<file path="src/rtl/ads8864_block_averager.sv">
// Block averager for the ADS8864 sample stream: averages 2^n consecutive codes and
// writes {average, peak-to-peak span} into the sample RAM through a wrapping port.
module ads8864_block_averager #(
  parameter int MAX_LOG2N = 8,
  parameter int ADDR_W    = 10
) (
  input  logic              SYSCLK,
  input  logic              RESET,
  input  logic              ENABLE,
  input  logic              CLEAR,
  input  logic [3:0]        CFG_LOG2N,
  input  logic [15:0]       SMP_DATA,
  input  logic              SMP_VALID,
  output logic [15:0]       AVG_DATA,
  output logic              AVG_VALID,
  output logic              RAM_WE,
  output logic [ADDR_W-1:0] RAM_ADDR,
  output logic [31:0]       RAM_DI,
  output logic              WRAPPED,
  output logic              BUSY
);

  localparam int         ACC_W = 16 + MAX_LOG2N;
  localparam logic [3:0] MAX_N = 4'(MAX_LOG2N);

  typedef enum logic {
    IDLE,
    ACCUM
  } state_t;

  state_t                 state_q;
  state_t                 state_d;
  logic                   accept;

  logic [ACC_W-1:0]       acc_q;
  logic [MAX_LOG2N-1:0]   cnt_q;
  logic [3:0]             n_q;
  logic [15:0]            min_q;
  logic [15:0]            max_q;
  logic [15:0]            avg_q;
  logic [31:0]            di_q;
  logic                   valid_q;
  logic [ADDR_W-1:0]      addr_q;
  logic                   wrap_q;

  logic                   first;
  logic [3:0]             eff_n;
  logic [MAX_LOG2N-1:0]   last_cnt;
  logic                   last;
  logic [ACC_W-1:0]       acc_base;
  logic [ACC_W-1:0]       sum;
  logic [15:0]            min_base;
  logic [15:0]            max_base;
  logic [15:0]            min_next;
  logic [15:0]            max_next;
  logic [15:0]            avg_next;
  logic [15:0]            span_next;

  always_ff @(posedge SYSCLK) begin
    if (RESET) state_q <= IDLE;
    else       state_q <= state_d;
  end

  always_comb begin
    state_d = state_q;
    accept  = 1'b0;
    case (state_q)
      IDLE: begin
        if (ENABLE) state_d = ACCUM;
      end
      ACCUM: begin
        if (!ENABLE) state_d = IDLE;
        else         accept  = SMP_VALID;
      end
      default: state_d = IDLE;
    endcase
  end

  // The block length is frozen on the first sample, so CFG_LOG2N only matters when cnt is 0.
  always_comb begin
    first     = (cnt_q == '0);
    eff_n     = first ? ((CFG_LOG2N > MAX_N) ? MAX_N : CFG_LOG2N) : n_q;
    last_cnt  = ~({MAX_LOG2N{1'b1}} << eff_n);
    last      = accept && (cnt_q == last_cnt);
    acc_base  = first ? '0 : acc_q;
    sum       = acc_base + {{MAX_LOG2N{1'b0}}, SMP_DATA};
    min_base  = first ? SMP_DATA : min_q;
    max_base  = first ? SMP_DATA : max_q;
    min_next  = (SMP_DATA < min_base) ? SMP_DATA : min_base;
    max_next  = (SMP_DATA > max_base) ? SMP_DATA : max_base;
    avg_next  = 16'(sum >> eff_n);
    span_next = max_next - min_next;
  end

  // The closing sample rewinds the counter on the same edge, so back-to-back blocks lose nothing.
  always_ff @(posedge SYSCLK) begin
    if (RESET) begin
      acc_q   <= '0;
      cnt_q   <= '0;
      n_q     <= '0;
      min_q   <= '0;
      max_q   <= '0;
      avg_q   <= '0;
      di_q    <= '0;
      valid_q <= 1'b0;
      addr_q  <= '0;
      wrap_q  <= 1'b0;
    end else if (CLEAR) begin
      acc_q   <= '0;
      cnt_q   <= '0;
      min_q   <= '0;
      max_q   <= '0;
      valid_q <= 1'b0;
      addr_q  <= '0;
      wrap_q  <= 1'b0;
    end else begin
      valid_q <= 1'b0;
      if (valid_q) begin
        addr_q <= addr_q + ADDR_W'(1);
        if (addr_q == '1) wrap_q <= 1'b1;
      end
      if (!ENABLE) begin
        acc_q <= '0;
        cnt_q <= '0;
        min_q <= '0;
        max_q <= '0;
      end else if (accept) begin
        n_q <= eff_n;
        if (last) begin
          acc_q   <= '0;
          cnt_q   <= '0;
          min_q   <= '0;
          max_q   <= '0;
          avg_q   <= avg_next;
          di_q    <= {avg_next, span_next};
          valid_q <= 1'b1;
        end else begin
          acc_q <= sum;
          cnt_q <= cnt_q + MAX_LOG2N'(1);
          min_q <= min_next;
          max_q <= max_next;
        end
      end
    end
  end

  assign AVG_DATA  = avg_q;
  assign AVG_VALID = valid_q;
  assign RAM_WE    = valid_q;
  assign RAM_ADDR  = addr_q;
  assign RAM_DI    = di_q;
  assign WRAPPED   = wrap_q;
  assign BUSY      = (cnt_q != '0);

endmodule

</file>
<file path="config.mk">
export PLATFORM = ihp-sg13g2
export DESIGN_NAME = ads8864_block_averager
export DESIGN_NICKNAME = d
export VERILOG_FILES = /design/src/rtl/ads8864_block_averager.sv
export SDC_FILE = /design/constraint.sdc
export NUM_CORES = 1
export LEC_CHECK = 0
export ABC_AREA = 1
export BUFFER_PORTS_ARGS = -buffer_cell sg13g2_buf_2
export CORE_MARGIN = 35
export CORE_UTILIZATION = 25
export CTS_BUF_LIST = sg13g2_buf_8 sg13g2_buf_16
export DETAILED_ROUTE_END_ITERATION = 8
export PLACE_DENSITY_LB_ADDON = 0.12
export SLEW_MARGIN = 0
export SYNTH_ARGS = -nofsm -noshare
export SYNTH_HDL_FRONTEND = slang
export SYNTH_SLANG_ARGS = --single-unit
</file>
<file path="constraint.sdc">
create_clock -name SYSCLK -period 3.4 [get_ports SYSCLK]
set_clock_uncertainty 0.05 [all_clocks]
set_input_delay 0.68 -clock SYSCLK [delete_from_list [all_inputs] [get_ports SYSCLK]]
set_output_delay 0.68 -clock SYSCLK [all_outputs]
set_load 0.01 [all_outputs]
</file>
==> results of run 1 <==
[stage by stage]
stage	worst slack [ns]	hold WS (ns)	power, mW	TNS [ns]
floorplan	0.349	0.231	2.15	0
global placement	-0.122	0.239	2.35	-0.949
detailed placement	-0.129	0.245	2.35	-1.15
CTS	0.0106	0.254	4.37	0
global route	-0.175	0.274	4.54	-1.86
finish	0.135	0.249	4.35	0
[worst paths after layout]
path / from / endpoint
setup / recovery: cnt_q[4]$_SDFFE_PP0P_ / AVG_DATA[13]$_SDFFE_PP0P_
hold / removal: WRAPPED$_SDFFE_PP0P_ / WRAPPED$_SDFFE_PP0P_
setup reg to reg: cnt_q[4]$_SDFFE_PP0P_ / AVG_DATA[13]$_SDFFE_PP0P_
hold reg to reg: WRAPPED$_SDFFE_PP0P_ / WRAPPED$_SDFFE_PP0P_
[routing by layer]
layer / share of wire (%) / vias up
Metal1: - / 4995
Metal2: 53 / 4125
Metal3: 47 / 56
Metal4: 0.71 / 0
Metal5: 0 / -
[cells in the final DEF, fill, tap and decap left out, drive strengths merged, types with 4 or more instances in the layout]
master,count
buf,374
nand2,267
a21oi,172
nor2,155
inv,136
tiehi,113
dfrbpq,113
o21ai,93
nand3,64
a22oi,37
nand2b,36
nor3,36
nor2b,35
xnor2,20
a21o,10
nand3b,10
xor2,9
and2,6
and3,5
nor4,4
[final cells by class]
cell class              count  area, sq um
clock buffers              49         1500
clock inverters            15         81.6
fillers                  4297        41500
inverters                 121          668
multi-input cells         966         8730
flip-flops and latches    113         5540
tie cells                 113          820
repair buffers            325         2810
[registers in the layout (all words and copies together), names as in the netlist]
name       flops
acc_q         24
n_q            4
AVG_DATA      16
AVG_VALID      1
WRAPPED        1
cnt_q          8
RAM_ADDR      10
state_q        1
min_q         16
RAM_DI        16
max_q         16
[tightest hold or removal path, delay by kind of cell, from the launching register on]
kind	cells	cell delay (ns)
AO/OA/AOI/OAI	1	0.05
flip-flops	1	0.17
buffers and inverters	1	0.03
[cell families after synthesis]
family / Yosys count / synth area share (%)
other cells: 1 / 0.0460
compound gates: 315 / 19.1
xor+xnor: 29 / 2.67
mux: 2 / 0.230
flops: 113 / 35.1
buf+inv: 219 / 10.5
simple gates: 620 / 32.3
[power by group]
part / internal, mW / switching, mW
sequential: 1.81 / 0.00231
clock: 1.41 / 0.594
combinational: 0.196 / 0.343
[what timing repair did]
item,4_1_cts,5_1_grt
endpoints found under the setup margin,5,25
setup buffers,4,31
endpoints found under the hold margin,0,0
resized for setup,3,62
pin swaps,2,39
==> impl_metrics.yaml, run 1 <==
worst_setup_path:
  start_kind: "register"
  path_delay_family: "simple AND/OR/NAND/NOR gates"
  cp-end-kind: "register"
  path_buf_inv: 8
  reg2reg_slack_ns: 0.13
  critPathKind: "reg -> reg"
  cpPeakStageDelay_ns: 0.19
  critPathSlowestCell: "dfrbpq_1"
  arrival_ns: 3.47
  critPathRequiredTime_ns: 3.61
  worstSetupPathDepth: 35
  cp_max_fo: 7
  ff2ff_path_depth: 35
  worst_path_most_repeated_cell: "nand3_1"
logic_synthesis:
  synth_common_cells: "nand2_1 (248), a21oi_1 (165), nor2_1 (147)"
  synthFlopType: "dfrbpq_1"
  syn_area_per_cell_sq_um: 12.1
  yosys_register_bits: 113
  yosysTopAreaCellShare_pct: 35.1
  syn_area_sq_mm: 0.0158
  yosysWarningCount: 1
  synthCells: 1299
  yosysMostFrequentCell: "nand2_1"
  ys_seq_area_share_pct: 35.1
  synth_cell_types: 35
  synth_area_leaders: "dfrbpq_1 (35%), nand2_1 (11%), a21oi_1 (9.5%)"
  netlist.top_cell.by_area: "dfrbpq_1"
place:
  dp_cells: 1604
  portBuffers: 86
  gp_congestion: 0.500
  placed_area_sq_mm: 0.0180
  hpwl_microns: 35300
grt:
  antenna_found_initial: 0
  grt_remaining_overflow: 0
  grt.total_usage_pct: 5.49
  grt_pass1_wl_microns: 65400
  metal4_usage_pct: 0
  grt_pass1_vias: 9568
  grtUsagemetal2_pct: 12.8
  metal3_usage_pct: 9.50
  grt_max_degree: 17
  gr-max-usage-layer: "Metal2"
timing:
  final_hold_viol_count: 0
  setup_violations: 0
  slew-limit-headroom_pct: 88.0
  fin_crit_sh_pct: 96.0
  final-max-slew-violation-count: 0
  min_period_ns: 3.27
  grt_setup_unrepaired: "yes"
  drv_fanout: 1
  max_freq_ghz: 0.306
  worstMarginPinSlew_ns: 0.300
drt:
  wirelength_microns: 43200
  wl_metal4_microns: 307
  wl_per_cell_microns: 25.4
  drtIter0Drc: 328
  first_pass_iters: 4
  via_per_inst: 5.39
  remaining_drc_errors: 0
  wl_metal3_microns: 20100
  vias: 9176
  route.antenna.remaining_nets: 0
  wl_metal2_microns: 22800
cts:
  cts_buffers: 49
  clockBufferDepth: 3
  clk_latency_ns: 0.38
  cts-root-buf: "buf_8"
  h-tree-depth: 5
  clk_pin_slew_ns: 0.02
  cts_tree: "built"
  holdBufCountCts: 0
  clock-sinks: 113
pwr:
  peakVddDrop_mv: 7.67
  p_per_area_mw_per_mm2: 216
  power.leakage_nw: 2660
floorplanning:
  rows: 65
  fp.coreArea_sq_mm: 0.0617
  die_y_microns: 321
  io-pin-count: 87
  start_util_pct: 25.6
  tap-cell-count: 0
  design.die.area_sq_mm: 0.103
  die_width_microns: 321
outcome:
  violations: "max-fanout violations"
  outcome: "finished, violations left"
final_layout:
  utilization_pct: 32.7
  fin_cells: 1702
  final_nets: 1714
  fin_area_sq_mm: 0.0202
  syn2layout_area_growth_pct: 27.8
  diodes: 0
  drive_gt1_share_pct: 15.1
run:
  drv_cap: 0
min_path:
  hold_depth: 2
  hold_path_class: "reg -> reg"
Note: power is estimated with default switching activity, not from simulation.
==> run 2, diff against run 1 <==
--- a/config.mk
+++ b/config.mk
@@ -11,7 +11,7 @@
 export CORE_UTILIZATION = 25
 export CTS_BUF_LIST = sg13g2_buf_8 sg13g2_buf_16
 export DETAILED_ROUTE_END_ITERATION = 8
-export PLACE_DENSITY_LB_ADDON = 0.12
+export PLACE_DENSITY = 0.48
 export SLEW_MARGIN = 0
 export SYNTH_ARGS = -nofsm -noshare
 export SYNTH_HDL_FRONTEND = slang
==> run 2 against run 1 <==
Against the previous run:
- die area unchanged
- combinational power decreased by 2%
- critical endpoint is now RAM_DI[13]$_SDFFE_PP0P_
- register-to-register slack improved by 0.04 ns
- the flow still finishes with violations (max-fanout violations)
- via count decreased by 1.8%
- utilization decreased by 0.56 points
- flip-flop and latch count unchanged
- total power decreased by 0.57%
- worst setup slack improved by 0.036 ns
- sequential power about the same
- critical path type unchanged
- fmax increased by 1.1%
- highest routed layer is now Metal5
- clock-buffer cell count unchanged
- final cell count decreased by 2.4%
==> impl_metrics.yaml, run 2 (synthesis results as in run 1) <==
floorplanning:
  design.die.area_sq_mm: 0.103
  rows: 65
  io-pin-count: 87
  fp.coreArea_sq_mm: 0.0617
  start_util_pct: 25.6
  tap-cell-count: 0
  die_width_microns: 321
  die_y_microns: 321
grt:
  grt_pass1_wl_microns: 60800
  grt_remaining_overflow: 0
  antenna_found_initial: 0
  grt_max_degree: 17
  grt.total_usage_pct: 5.12
  grt_pass1_vias: 9128
drt:
  route.antenna.remaining_nets: 0
  wirelength_microns: 40600
  wl_metal2_microns: 20200
  vias: 9008
  wl_metal3_microns: 19000
  remaining_drc_errors: 0
  wl_metal4_microns: 1370
  first_pass_iters: 4
  drtIter0Drc: 442
  via_per_inst: 5.42
  wl_per_cell_microns: 24.4
worst_setup_path:
  reg2reg_slack_ns: 0.17
  ff2ff_path_depth: 33
  worst_path_most_repeated_cell: "nand2_2"
  r2r-end: "RAM_DI[13]$_SDFFE_PP0P_"
  critPathLaunch: "cnt_q[7]$_SDFFE_PP0P_"
  arrival_ns: 3.43
  critPathRequiredTime_ns: 3.60
  cpPeakStageDelay_ns: 0.20
  critPathSlowestCell: "dfrbpq_2"
  start_kind: "register"
  r2r_start: "cnt_q[7]$_SDFFE_PP0P_"
  cp_max_fo: 8
  critPathKind: "reg -> reg"
  cp-end-kind: "register"
outcome:
  outcome: "finished, violations left"
  violations: "max-fanout violations"
cts:
  cts_buffers: 49
  cts-root-buf: "buf_8"
  cts_tree: "built"
  clock-sinks: 113
  clockBufferDepth: 3
  h-tree-depth: 5
  holdBufCountCts: 0
  clk_latency_ns: 0.37
  clk_pin_slew_ns: 0.03
place:
  portBuffers: 86
  hpwl_microns: 33300
  dp_cells: 1561
  gp_congestion: 0.511
  pre_cts_ws_ns: 0.000927
  placed_area_sq_mm: 0.0177
final_layout:
  utilization_pct: 32.1
  diodes: 0
  syn2layout_area_growth_pct: 25.6
  fin_cells: 1661
  fin_area_sq_mm: 0.0198
  final_common_cell: "nand2_1"
  regMostFlops: "acc_q"
  final_cell_mix: "nand2_1 (228), buf_1 (174), a21oi_1 (154)"
  largest_reg_flops: 24
  drive_gt1_share_pct: 15.5
  final_nets: 1673
pwr:
  power.leakage_nw: 2680
  p_per_area_mw_per_mm2: 219
  p_total_mw: 4.33
  peakVddDrop_mv: 3.10
timing:
  drv_fanout: 1
  grt_setup_unrepaired: "yes"
  min_period_ns: 3.23
  fin_crit_sh_pct: 95.0
  final_hold_viol_count: 0
  setup_violations: 0
  setup_ws_ns: 0.171
  slew-limit-headroom_pct: 86.4
  max_freq_ghz: 0.310
  final-max-slew-violation-count: 0
  worstMarginPinSlew_ns: 0.340
min_path:
  min_from: "WRAPPED$_SDFFE_PP0P_"
  hold_path_class: "reg -> reg"
  whs_endpoint: "WRAPPED$_SDFFE_PP0P_"
  hold_depth: 2
run:
  drv_cap: 0
run 2: cell types whose count changed in the layout (fill, tap and decap cells not counted), moves of 2 or more:
cell / previous run / this run
a21oi_1: 160 / 154
a21oi_2: 12 / 18
buf_1: 209 / 174
buf_2: 102 / 100
buf_8: 44 / 42
nand2_1: 221 / 228
nand2_2: 46 / 39
nor2_1: 142 / 136
nor2_2: 13 / 19
nor3_1: 30 / 32
nor3_2: 6 / 4
run 2: layer usage:
| metal | GRT usage [%] | vias to the layer above | part of all wire [%] |
|---|---|---|---|
| Metal1 | - | 4920 | - |
| Metal2 | 11.4 | 3944 | 50 |
| Metal3 | 8.94 | 142 | 47 |
| Metal4 | 0.344 | 2 | 3.4 |
| Metal5 | 0 | - | 0.071 |
run 2: critical path: cells and delay by family, from the launching register on:
family                 cells  cell delay (ns)
buffers and inverters      6             0.55
and+or+nand+nor           19             1.55
DFF                        1             0.20
AOI/OAI and AO/OA          8             0.77
run 2: cell type report:
cell class,count,area [sq um]
Clock buffer,49,1500
Clock inverter,15,81.6
Fill cell,4297,41900
Inverter,121,677
Multi-Input combinational cell,966,8750
Sequential cell,113,5550
Tie cell,113,820
Timing Repair Buffer,284,2430
run 2: how the worst max path moves through the flow:
stage / slack (ns) / cells after the start / endpoint
2_1_floorplan: 0.35 / 36 / RAM_DI[15]$_SDFFE_PP0P_
3_3_place_gp: -0.02 / 30 / AVG_DATA[14]$_SDFFE_PP0P_
3_5_place_dp: 0.0009 / 30 / AVG_DATA[14]$_SDFFE_PP0P_
4_1_cts: 0.08 / 34 / RAM_DI[15]$_SDFFE_PP0P_
5_1_grt: -0.16 / 33 / RAM_DI[15]$_SDFFE_PP0P_
6_report: 0.17 / 33 / RAM_DI[13]$_SDFFE_PP0P_
run 2: what timing repair did:
action	4_1_cts	5_1_grt
gates resized for setup	0	67
setup buffers	0	36
endpoints found under the setup margin	0	23
run 2: where the power goes:
group	switching, mW	internal [mW]
sequential	0.00228	1.81
combinational	0.342	0.187
clock	0.579	1.41
run 2: metrics by stage:
stage	hold slack (ns)	setup TNS [ns]
4_1_cts	0.249	0
5_1_grt	0.265	-1.36
2_1_floorplan	0.231	0
6_report	0.247	0
3_5_place_dp	0.240	0
3_3_place_gp	0.234	-0.0423
